==> src/rtl/chunked_add_accum_pkg.sv <==
// Shared types for chunked_add_accum: operation modes, FSM states,
// flag bit positions and a flag-packing helper.
package chunked_add_accum_pkg;

  typedef enum logic [1:0] {
    MODE_ADD = 2'd0,
    MODE_SUB = 2'd1,
    MODE_ACC = 2'd2,
    MODE_CLR = 2'd3
  } mode_t;

  typedef enum logic [1:0] {
    ST_IDLE = 2'd0,
    ST_RUN  = 2'd1,
    ST_DONE = 2'd2
  } state_t;

  // flags = {carry, overflow, zero}
  localparam int FLAG_ZERO  = 0;
  localparam int FLAG_OVF   = 1;
  localparam int FLAG_CARRY = 2;

  function automatic logic [2:0] make_flags(
    input logic c,
    input logic v,
    input logic z
  );
    logic [2:0] f;
    f = '0;
    f[FLAG_CARRY] = c;
    f[FLAG_OVF]   = v;
    f[FLAG_ZERO]  = z;
    return f;
  endfunction

endpackage

==> src/rtl/chunked_add_accum_chunk_adder.sv <==
// chunk_adder: CHUNK-bit adder slice.
// Ports: a, b, cin -> sum, cout, msb_cin (carry into the top bit).
module chunk_adder #(
  parameter int CHUNK = 8
) (
  input  logic [CHUNK-1:0] a,
  input  logic [CHUNK-1:0] b,
  input  logic             cin,
  output logic [CHUNK-1:0] sum,
  output logic             cout,
  output logic             msb_cin
);

  logic [CHUNK:0] full;

  assign full = {1'b0, a} + {1'b0, b} + {{CHUNK{1'b0}}, cin};
  assign sum  = full[CHUNK-1:0];
  assign cout = full[CHUNK];
  // sum bit = a ^ b ^ carry-in, so the carry into the MSB falls out
  assign msb_cin = full[CHUNK-1] ^ a[CHUNK-1] ^ b[CHUNK-1];

endmodule

==> src/rtl/chunked_add_accum.sv <==
// chunked_add_accum: multi-cycle ADD/SUB/ACC/CLR unit, CHUNK bits/cycle.
// Ports: clk, rst, in_valid/in_ready, mode, a, b, out_valid/out_ready,
// result, flags {carry, ovf, zero}, acc (accumulator register).
module chunked_add_accum
  import chunked_add_accum_pkg::*;
#(
  parameter int WIDTH = 32,
  parameter int CHUNK = 8
) (
  input  logic             clk,
  input  logic             rst,
  input  logic             in_valid,
  output logic             in_ready,
  input  logic [1:0]       mode,
  input  logic [WIDTH-1:0] a,
  input  logic [WIDTH-1:0] b,
  output logic             out_valid,
  input  logic             out_ready,
  output logic [WIDTH-1:0] result,
  output logic [2:0]       flags,
  output logic [WIDTH-1:0] acc
);

  localparam int NCH = WIDTH / CHUNK;
  localparam int IW  = (NCH > 1) ? $clog2(NCH) : 1;

  if ((CHUNK < 1) || (WIDTH % CHUNK != 0)) begin : g_bad_param
    $error("chunked_add_accum: WIDTH must be a multiple of CHUNK");
  end

  state_t           state;
  mode_t            op_mode;
  logic [IW-1:0]    idx;
  logic             carry;
  logic [WIDTH-1:0] opa;
  logic [WIDTH-1:0] opb;

  logic [CHUNK-1:0] sum;
  logic             cout;
  logic             msb_cin;
  logic [WIDTH-1:0] res_n;
  logic             last;

  chunk_adder #(.CHUNK(CHUNK)) u_add (
    .a       (opa[int'(idx)*CHUNK +: CHUNK]),
    .b       (opb[int'(idx)*CHUNK +: CHUNK]),
    .cin     (carry),
    .sum     (sum),
    .cout    (cout),
    .msb_cin (msb_cin)
  );

  always_comb begin
    res_n = result;
    res_n[int'(idx)*CHUNK +: CHUNK] = sum;
  end

  assign last      = (idx == IW'(NCH - 1));
  assign in_ready  = (state == ST_IDLE);
  assign out_valid = (state == ST_DONE);

  always_ff @(posedge clk or posedge rst) begin
    if (rst) begin
      state   <= ST_IDLE;
      op_mode <= MODE_ADD;
      idx     <= '0;
      carry   <= 1'b0;
      opa     <= '0;
      opb     <= '0;
      result  <= '0;
      flags   <= '0;
      acc     <= '0;
    end else begin
      unique case (state)
        ST_IDLE: begin
          if (in_valid) begin
            op_mode <= mode_t'(mode);
            idx     <= '0;
            state   <= ST_RUN;
            unique case (mode_t'(mode))
              MODE_ADD: begin
                opa   <= a;
                opb   <= b;
                carry <= 1'b0;
              end
              MODE_SUB: begin
                // a - b = a + ~b + 1
                opa   <= a;
                opb   <= ~b;
                carry <= 1'b1;
              end
              MODE_ACC: begin
                opa   <= acc;
                opb   <= a;
                carry <= 1'b0;
              end
              MODE_CLR: begin
                result <= '0;
                flags  <= make_flags(1'b0, 1'b0, 1'b1);
                acc    <= '0;
                carry  <= 1'b0;
                state  <= ST_DONE;
              end
            endcase
          end
        end
        ST_RUN: begin
          result <= res_n;
          carry  <= cout;
          idx    <= idx + 1'b1;
          if (last) begin
            state <= ST_DONE;
            flags <= make_flags(cout, cout ^ msb_cin, res_n == '0);
            if (op_mode == MODE_ACC) acc <= res_n;
          end
        end
        ST_DONE: begin
          if (out_ready) state <= ST_IDLE;
        end
        default: state <= ST_IDLE;
      endcase
    end
  end

endmodule

==> config.mk <==
export PLATFORM = ihp-sg13g2
export DESIGN_NAME = chunked_add_accum
export DESIGN_NICKNAME = d
export VERILOG_FILES = /design/src/rtl/chunked_add_accum_pkg.sv /design/src/rtl/chunked_add_accum_chunk_adder.sv /design/src/rtl/chunked_add_accum.sv
export SDC_FILE = /design/constraint.sdc
export NUM_CORES = 1
export LEC_CHECK = 0
export ABC_AREA = 1
export BUFFER_PORTS_ARGS = -buffer_cell sg13g2_buf_2
export CORE_MARGIN = 18
export CORE_UTILIZATION = 61
export DETAILED_ROUTE_END_ITERATION = 16
export GPL_TIMING_DRIVEN = 0
export MAX_ROUTING_LAYER = Metal4
export PLACE_DENSITY = 0.87
export SETUP_SLACK_MARGIN = 0.3
export SLEW_MARGIN = 20
export SYNTH_ARGS = -nofsm -noshare
export SYNTH_HDL_FRONTEND = slang
export SYNTH_SLANG_ARGS = --single-unit
==> constraint.sdc <==
create_clock -name clk -period 7.5 [get_ports clk]
set_clock_uncertainty 0.15 [all_clocks]
set_input_delay 0.375 -clock clk [delete_from_list [all_inputs] [get_ports clk]]
set_output_delay 0.375 -clock clk [all_outputs]
set_load 0.03 [all_outputs]
==> ihp-sg13g2_excerpts/config.mk <==
# Excerpt of ihp-sg13g2/config.mk
# The design's config.mk overrides what is set with ?=.
export DONT_USE_CELLS += \
sg13g2_lgcp_1 \
sg13g2_sighold \
sg13g2_slgcp_1 \
sg13g2_dfrbp_2
export CORE_MARGIN ?= 17.5
export PLACE_DENSITY ?= 0.65
export MIN_ROUTING_LAYER    ?= Metal2
export MAX_ROUTING_LAYER    ?= Metal5
==> ihp-sg13g2_excerpts/tech.lef <==
# Excerpt of ihp-sg13g2/lef/sg13g2_tech.lef
LAYER Metal2
  TYPE ROUTING ;
  DIRECTION VERTICAL ;
  PITCH 0.48 ;
  WIDTH 0.20 ;
END Metal2
LAYER Metal3
  TYPE ROUTING ;
  DIRECTION HORIZONTAL ;
  PITCH 0.42 ;
  WIDTH 0.20 ;
END Metal3
LAYER Metal4
  TYPE ROUTING ;
  DIRECTION VERTICAL ;
  PITCH 0.48 ;
  WIDTH 0.20 ;
END Metal4
LAYER Metal5
  TYPE ROUTING ;
  DIRECTION HORIZONTAL ;
  PITCH 0.42 ;
  WIDTH 0.20 ;
END Metal5
# Excerpt of ihp-sg13g2/lef/sg13g2_stdcell.lef
SITE CoreSite
  CLASS CORE ;
  SIZE 0.48 BY 3.78 ;
END CoreSite
==> ihp-sg13g2_excerpts/setRC.tcl <==
# Excerpt of ihp-sg13g2/setRC.tcl
# Resistance in kohm and capacitance in pF, per um of wire. Final timing uses extracted values instead.
set_layer_rc -layer Metal2 -resistance 2.53519E-03 -capacitance 1.69121E-04
set_layer_rc -layer Metal3 -resistance 1.54329E-03 -capacitance 1.82832E-04
set_layer_rc -layer Metal4 -resistance 6.31424E-04 -capacitance 1.66454E-04
set_layer_rc -layer Metal5 -resistance 6.84051E-04 -capacitance 8.57431E-05
set_wire_rc -signal -resistance 2.07259E-03 -capacitance 1.73072E-04
set_wire_rc -clock -resistance 2.48603E-03 -capacitance 1.44812E-04
==> ihp-sg13g2_excerpts/cells.lib <==
/* An excerpt, not the whole library; the values are those that the flow read. Cells: for some kinds
   of gate, the type with the most total area after synthesis. Some cells of the worst setup path
   after synthesis are included. Delay tables are given for some arcs of that path. Further tables
   are examples, with their first few index points only. Everything else is left out. */
/* ihp-sg13g2/lib/sg13g2_stdcell_typ_1p20V_25C.lib */
library (sg13g2_stdcell_typ_1p20V_25C) {
  delay_model : table_lookup;
  capacitive_load_unit (1,pf);
  leakage_power_unit : "1pW";
  time_unit : "1ns";
  voltage_unit : "1V";
  input_threshold_pct_fall : 50;
  input_threshold_pct_rise : 50;
  nom_temperature : 25;
  nom_voltage : 1.2;
  output_threshold_pct_fall : 50;
  output_threshold_pct_rise : 50;
  slew_lower_threshold_pct_fall : 20;
  slew_lower_threshold_pct_rise : 20;
  slew_upper_threshold_pct_fall : 80;
  slew_upper_threshold_pct_rise : 80;
  operating_conditions (sg13g2_stdcell_typ_1p20V_25C) {
    process : 1;
    temperature : 25;
    voltage : 1.2;
  }
  power_lut_template (POWER_7x7ds1) {
    variable_1 : input_transition_time;
    variable_2 : total_output_net_capacitance;
  }
  lu_table_template (TIMING_DELAY_7x7ds1) {
    variable_1 : input_net_transition;
    variable_2 : total_output_net_capacitance;
  }
  power_lut_template (passive_POWER_7x1ds1) {
    variable_1 : input_transition_time;
  }
  cell (sg13g2_dfrbpq_1) {
    area : 48.9888;
    cell_leakage_power : 510.516;
    pin (Q) {
      direction : "output";
      function : "IQ";
    }
    pin (CLK) {
      direction : "input";
      capacitance : 0.00276968;
      internal_power () {
        rise_power (passive_POWER_7x1ds1) {
          index_1 ("0.0186, 0.0966");
          values ( \
            "0.0110468, 0.0106605" \
          );
        }
      }
    }
    pin (D) {
      direction : "input";
      capacitance : 0.00141962;
    }
    pin (RESET_B) {
      direction : "input";
      capacitance : 0.00508666;
    }
    ff (IQ,IQN) {
      clear : "RESET_B'";
      clocked_on : "CLK";
      next_state : "D";
    }
  }
  cell (sg13g2_inv_4) {
    area : 10.8864;
    pin (Y) {
      direction : "output";
      function : "!(A)";
      timing () {
        related_pin : "A";
        timing_sense : negative_unate;
        timing_type : combinational;
        cell_fall (TIMING_DELAY_7x7ds1) {
          index_1 ("0.0186, 0.0966, 0.174, 0.3294, 0.6408, 1.263, 2.5074");
          index_2 ("0.001, 0.0936, 0.156, 0.2592, 0.432, 0.72, 1.2");
          values ( \
            "0.0162646, 0.0721143, 0.106943, 0.164463, 0.260761, 0.421334, 0.688736", \
            "0.0319803, 0.117677, 0.155566, 0.214491, 0.310953, 0.471342, 0.73874", \
            "0.0399339, 0.151627, 0.196367, 0.260684, 0.359729, 0.520436, 0.787565", \
            "0.0498548, 0.202455, 0.260076, 0.338028, 0.4494, 0.616963, 0.884761", \
            "0.0632911, 0.277363, 0.355427, 0.458509, 0.59727, 0.791468, 1.07765", \
            "0.0809626, 0.381209, 0.492814, 0.63427, 0.822692, 1.06998, 1.41155", \
            "0.10351, 0.516585, 0.67809, 0.883321, 1.14304, 1.48649, 1.93155" \
          );
        }
      }
    }
    pin (A) {
      direction : "input";
      capacitance : 0.0112211;
    }
  }
  cell (sg13g2_nand2_1) {
    area : 7.2576;
    cell_leakage_power : 81.2456;
    pin (Y) {
      direction : "output";
      function : "!(A*B)";
      internal_power () {
        related_pin : "B";
        rise_power (POWER_7x7ds1) {
          index_1 ("0.0186, 0.0966");
          index_2 ("0.001, 0.0234, 0.039");
          values ( \
            "0.00191815, 0.00206323, 0.00203896", \
            "0.00176814, 0.00192937, 0.00193448" \
          );
        }
      }
    }
    pin (A) {
      direction : "input";
      capacitance : 0.00288593;
    }
    pin (B) {
      direction : "input";
      capacitance : 0.00297812;
    }
  }
  cell (sg13g2_nand2_2) {
    area : 10.8864;
    pin (Y) {
      direction : "output";
      function : "!(A*B)";
      timing () {
        related_pin : "A";
        timing_sense : negative_unate;
        timing_type : combinational;
        cell_fall (TIMING_DELAY_7x7ds1) {
          index_1 ("0.0186, 0.0966, 0.174, 0.3294, 0.6408, 1.263, 2.5074");
          index_2 ("0.001, 0.0468, 0.078, 0.1296, 0.216, 0.36, 0.6");
          values ( \
            "0.027759, 0.128487, 0.194985, 0.3049, 0.488909, 0.795165, 1.30555", \
            "0.0486642, 0.169885, 0.237191, 0.347275, 0.531201, 0.837848, 1.34838", \
            "0.0604594, 0.205843, 0.277278, 0.388975, 0.572965, 0.879277, 1.39052", \
            "0.0763355, 0.262417, 0.345925, 0.467489, 0.655471, 0.962134, 1.4726", \
            "0.099341, 0.346731, 0.452737, 0.598365, 0.809961, 1.12933, 1.64114", \
            "0.131764, 0.467953, 0.607116, 0.796369, 1.05556, 1.42464, 1.97195", \
            "0.178595, 0.631576, 0.82412, 1.07624, 1.41814, 1.88283, 2.53313" \
          );
        }
      }
    }
    pin (A) {
      direction : "input";
      capacitance : 0.00559162;
    }
    pin (B) {
      direction : "input";
      capacitance : 0.00571313;
    }
  }
  cell (sg13g2_nor2_1) {
    area : 7.2576;
    cell_leakage_power : 82.9235;
    pin (Y) {
      direction : "output";
      function : "!(A+B)";
    }
    pin (A) {
      direction : "input";
      capacitance : 0.00304068;
    }
    pin (B) {
      direction : "input";
      capacitance : 0.00291906;
    }
  }
  cell (sg13g2_nor2_2) {
    area : 10.8864;
    pin (Y) {
      direction : "output";
      function : "!(A+B)";
      timing () {
        related_pin : "B";
        timing_sense : negative_unate;
        timing_type : combinational;
        cell_rise (TIMING_DELAY_7x7ds1) {
          index_1 ("0.0186, 0.0966, 0.174, 0.3294, 0.6408, 1.263, 2.5074");
          index_2 ("0.001, 0.0234, 0.039, 0.0648, 0.108, 0.18, 0.3");
          values ( \
            "0.0310609, 0.0993172, 0.144975, 0.219761, 0.344584, 0.552478, 0.899323", \
            "0.0515849, 0.133242, 0.179925, 0.255235, 0.380412, 0.588677, 0.935714", \
            "0.062146, 0.161613, 0.212425, 0.289809, 0.415365, 0.623506, 0.970105", \
            "0.0767924, 0.204997, 0.266687, 0.354271, 0.486423, 0.696637, 1.04305", \
            "0.0960221, 0.26652, 0.346924, 0.456857, 0.612191, 0.839146, 1.19266", \
            "0.121341, 0.34647, 0.454533, 0.599503, 0.797765, 1.07213, 1.46405", \
            "0.153764, 0.45101, 0.594452, 0.790402, 1.05603, 1.41106, 1.90204" \
          );
        }
      }
    }
    pin (A) {
      direction : "input";
      capacitance : 0.00580332;
    }
    pin (B) {
      direction : "input";
      capacitance : 0.00560432;
    }
  }
}
The excerpt's cells in the synthesized netlist:

Cells by type
* dfrbpq_1: count 138, total area 6760.5 um^2
* nand2_1: count 148, total area 1074.1 um^2
* nor2_1: count 114, total area 827.4 um^2
* nand2_2: count 22, total area 239.5 um^2
* nor2_2: count 9, total area 98.0 um^2
* inv_4: count 2, total area 21.8 um^2
* types not in the excerpt (21): count 460, total area 4356.4 um^2
* all cells: count 893, total area 13377.6 um^2

Worst setup path after synthesis, arc by arc:

OpenSTA, ideal clock, no wires.

* path kind: register -> register
* clock arrival at the launching flip-flop: 0.0000 ns

Arcs
* dfrbpq_1: timing arc CLK->Q, edges rise->rise, input transition 0.0000 ns, fanout 1, output load 0.0173 pF, arc delay 0.1948 ns, arrival at the output 0.1948 ns
* buf_16: timing arc A->X, edges rise->rise, input transition 0.0798 ns, fanout 8, output load 0.0413 pF, arc delay 0.0936 ns, arrival at the output 0.2885 ns
* inv_4: timing arc A->Y, edges rise->fall, input transition 0.0270 ns, fanout 5, output load 0.0199 pF, arc delay 0.0300 ns, arrival at the output 0.3185 ns
* nor2_2: timing arc B->Y, edges fall->rise, input transition 0.0227 ns, fanout 2, output load 0.0116 pF, arc delay 0.0649 ns, arrival at the output 0.3834 ns
* buf_8: timing arc A->X, edges rise->rise, input transition 0.0662 ns, fanout 10, output load 0.0320 pF, arc delay 0.0912 ns, arrival at the output 0.4746 ns
* a21oi_2: timing arc A2->Y, edges rise->fall, input transition 0.0314 ns, fanout 2, output load 0.0057 pF, arc delay 0.0554 ns, arrival at the output 0.5300 ns
* inv_1: timing arc A->Y, edges fall->rise, input transition 0.0413 ns, fanout 1, output load 0.0030 pF, arc delay 0.0325 ns, arrival at the output 0.5625 ns
* nor2_1: timing arc B->Y, edges rise->fall, input transition 0.0252 ns, fanout 1, output load 0.0028 pF, arc delay 0.0282 ns, arrival at the output 0.5906 ns
* nand2_1: timing arc A->Y, edges fall->rise, input transition 0.0355 ns, fanout 1, output load 0.0057 pF, arc delay 0.0417 ns, arrival at the output 0.6323 ns
* nand2_2: timing arc A->Y, edges rise->fall, input transition 0.0386 ns, fanout 2, output load 0.0089 pF, arc delay 0.0513 ns, arrival at the output 0.6836 ns
* o21ai_1: timing arc A1->Y, edges fall->rise, input transition 0.0421 ns, fanout 2, output load 0.0108 pF, arc delay 0.1445 ns, arrival at the output 0.8281 ns
* nand2_2: timing arc A->Y, edges rise->fall, input transition 0.1438 ns, fanout 1, output load 0.0055 pF, arc delay 0.0692 ns, arrival at the output 0.8973 ns
* (+3 left out)
* nand2_2: timing arc A->Y, edges rise->fall, input transition 0.0338 ns, fanout 3, output load 0.0112 pF, arc delay 0.0552 ns, arrival at the output 1.0828 ns
* nand2_2: timing arc A->Y, edges fall->rise, input transition 0.0530 ns, fanout 1, output load 0.0057 pF, arc delay 0.0365 ns, arrival at the output 1.1193 ns
* nand2_2: timing arc A->Y, edges rise->fall, input transition 0.0339 ns, fanout 3, output load 0.0112 pF, arc delay 0.0552 ns, arrival at the output 1.1745 ns
* nand2_2: timing arc A->Y, edges fall->rise, input transition 0.0536 ns, fanout 1, output load 0.0057 pF, arc delay 0.0366 ns, arrival at the output 1.2111 ns
* nand2_2: timing arc A->Y, edges rise->fall, input transition 0.0339 ns, fanout 6, output load 0.0197 pF, arc delay 0.0747 ns, arrival at the output 1.2858 ns
* nand2_2: timing arc A->Y, edges fall->rise, input transition 0.0768 ns, fanout 3, output load 0.0116 pF, arc delay 0.0537 ns, arrival at the output 1.3395 ns
* nand2_2: timing arc A->Y, edges rise->fall, input transition 0.0452 ns, fanout 4, output load 0.0114 pF, arc delay 0.0593 ns, arrival at the output 1.3988 ns
* nand3_1: timing arc A->Y, edges fall->rise, input transition 0.0501 ns, fanout 1, output load 0.0057 pF, arc delay 0.0501 ns, arrival at the output 1.4489 ns
* nand2_2: timing arc A->Y, edges rise->fall, input transition 0.0596 ns, fanout 2, output load 0.0087 pF, arc delay 0.0575 ns, arrival at the output 1.5064 ns
* nor2_2: timing arc A->Y, edges fall->rise, input transition 0.0452 ns, fanout 1, output load 0.0031 pF, arc delay 0.0538 ns, arrival at the output 1.5603 ns
* nand3_1: timing arc C->Y, edges rise->fall, input transition 0.0359 ns, fanout 1, output load 0.0030 pF, arc delay 0.0753 ns, arrival at the output 1.6356 ns
* a21oi_1: timing arc A1->Y, edges fall->rise, input transition 0.0549 ns, fanout 1, output load 0.0014 pF, arc delay 0.0614 ns, arrival at the output 1.6969 ns

* arrival: 1.6969 ns
* required time: 7.2268 ns
* slack: 5.5299 ns

==> metrics <==
status=finished with violations; failing checks=fanout limit; share of layout cells above drive strength 1=19.5%; H-tree depth=5; Core Area=21,200 um2; die width=184 um; most frequent cells in the layout=148 x nand2_1, 138 x dfrbpq_1, 138 x buf_2; detailed-route vias per instance=6.79; number of global-route vias before repair=7,702; Syn Inst Count=893; type of the worst setup path=register to register; Yosys top cell by area=dfrbpq_1; number of hold buffers added after CTS=0; Vias=7,920; # diodes=0; worst-skew pair later-pin latency=0.37 ns; Final Hold Viols=0; CTS tree=built; Overflow after GRT=0; count of different cell masters after synthesis=27; first-pass GRT wire length=56,100 um; Leak=424 nW; share of the synthesized area in the top cell type=50.5%; Syn Area/Cell=15.0 um2; f_max=0.329 GHz; Area Growth Syn to Fin=25.1%; Tcrit/Tclk final=40.5%; setup violators final=0; clock-pin slew on the worst setup and hold paths=0.03 ns; total CTS buffers=49; Syn. warnings=1; largest net degree at the start of global routing=17; initial antenna violation count=0; DRT iter0 DRCs=710; final non-filler cell total=1,166; Finished Core Util=78.8%; Hold Path Class=input pin to register; Hold WS=0.0691 ns; Layout fillers=812; Die Ht=184 um; Metal3 wire len=16,100 um; CP Launch Type=register; Post-CTS Resized=0; CP arrival=3.12 ns; hold path endpoint=state[1]$_DFFE_PP0P_; Initial Utilization=63.0%; Period minus WS final=3.04 ns; # IOs=139; R2R depth=20; final wirelength=37,700 um; R2R Path End=flags[0]$_DFFE_PP0P_; sequential share of the synthesized area=50.5%; clock root cell=buf_8; most common cell after layout, fill and taps aside=nand2_1; crit path max fanout=8; worst reg2reg startpoint=idx[0]$_DFFE_PP0P_; Finished Cell Area=16,700 um2; flops & latches, synth=138; Worst-Margin Slew=0.371 ns; Final ANT Viol Nets=0; Metal2 wire length=17,400 um; GR Util All Layers=20.5%; fin nets=1,228; Post-CTS Setup Inserts=0; hold path depth=3; HPWL after detailed placement=28,300 um; pins over their slew limit=0; Required @ worst endpoint=7.58 ns; total die area=33,900 um2; max-fanout violation count=1; maximum VDD drop=3.16 mV; I/O Buffers=138; gpl congestion=0.626; flop2flop setup slack=4.46 ns; placed cell area=15,200 um2; wire per inst=32.3 um; Max Cap Viol=0; WL Metal4=4180 um; setup TNS=0 ns; Crit. End Element=register; syn nets=963; Clock Path Buffers=3; cell area after synthesis=13,400 um2; hold wc startpoint=out_ready; Remaining DRCs=0; ranking of synthesized cells by area=dfrbpq_1 51%, nand2_1 8.0%, nor2_1 6.2%, a21oi_1 6.2%, o21ai_1 5.8%; Power Dens Cells=247 nW/um2; RSZ-0062 raised after global routing=false; Worst slew margin=85.2%; CTS Sinks=138; Inst Count DP=1,107; row cnt=38; Tapcell Cnt=0; first-pass iteration count of the detailed router=5
[Yosys cell counts]
master / number
buf_1: 50
xor2_1: 4
and2_1: 2
nand3b_1: 1
a21oi_1: 91
nor2b_1: 2
nand3_1: 30
xnor2_1: 5
inv_1: 64
or2_1: 3
a22oi_1: 47
inv_2: 1
nand2_2: 22
inv_4: 2
a221oi_1: 1
buf_8: 3
nor4_1: 1
nand4_1: 1
dfrbpq_1: 138
buf_16: 1
o21ai_1: 86
mux2_1: 30
a21oi_2: 2
nand2b_1: 35
nor2_2: 9
nand2_1: 148
nor2_1: 114
[through the flow]
stage / power, mW / setup slack, ns
CTS: 4.09 / 4.53
floorplan: 2.60 / 4.41
detailed placement: 3.14 / 4.57
global route: 4.31 / 4.28
global placement: 3.05 / 3.55
finish: 4.14 / 4.46
[layout make-up]
type                       count  area, um2  area share [%]
buffer                        54        479            2.86
clock buffer                  49       1500            8.98
clock inverter                10       54.4           0.325
sequential                   138       6760            40.4
multi-input combinational    634       5760            34.4
timing repair buffer         214       1800            10.8
inverter                      67        377            2.25
[state kept, by name, indices dropped and copies added, names as in the netlist]
register  count
flags         3
idx           2
op_mode       2
opa          32
carry         1
opb          32
result       32
acc          32
state         2
[per-layer routing]
layer | share of wire (%) | track usage (%)
Metal3 | 43 | 22.2
Metal4 | 11 | 1.88
Metal5 | 0 | -
Metal2 | 46 | 36.9
[how the worst max path moves through the flow]
stage,from,endpoint,slack (ns),cells after the start
3_3_place_gp,rst,opb[27]$_DFFE_PP0P_,3.55,2
4_1_cts,idx[0]$_DFFE_PP0P_,flags[0]$_DFFE_PP0P_,4.53,20
5_1_grt,idx[0]$_DFFE_PP0P_,flags[0]$_DFFE_PP0P_,4.28,20
2_1_floorplan,rst,acc[0]$_DFFE_PP0P_,4.41,1
3_5_place_dp,idx[0]$_DFFE_PP0P_,flags[0]$_DFFE_PP0P_,4.57,20
6_report,idx[0]$_DFFE_PP0P_,flags[0]$_DFFE_PP0P_,4.46,20
[critical path, cell delays in order, from the launching register on]
cell and delay (ns):
dfrbpq_1 0.21, buf_8 0.09, buf_1 0.18, nand2_2 0.20
inv_4 0.06, buf_1 0.20, nand2_2 0.10, nand2_2 0.04
nor2_2 0.05, nand2_1 0.05, nand2_2 0.06, o21ai_1 0.23
xnor2_1 0.34, a21oi_1 0.17, nor4_1 0.18, nand4_1 0.13
nor2_1 0.08, nand3_1 0.12, nor2_1 0.09, nand3_1 0.09
a21oi_1 0.08
[cells by family after synthesis]
logic type      count (synthesis)  share of synthesized area, %
compound gates                227                          16.1
xor+xnor                        9                         0.977
buf+inv                       121                          6.40
flops                         138                          50.5
mux                            30                          4.07
simple gates                  368                          21.9
[power by group]
part | internal, mW | switching [mW]
clock network | 0.635 | 0.276
registers | 1.48 | 0.173
logic | 0.520 | 1.06
total | 2.63 | 1.51
Note: power is estimated with default switching activity, not from simulation.
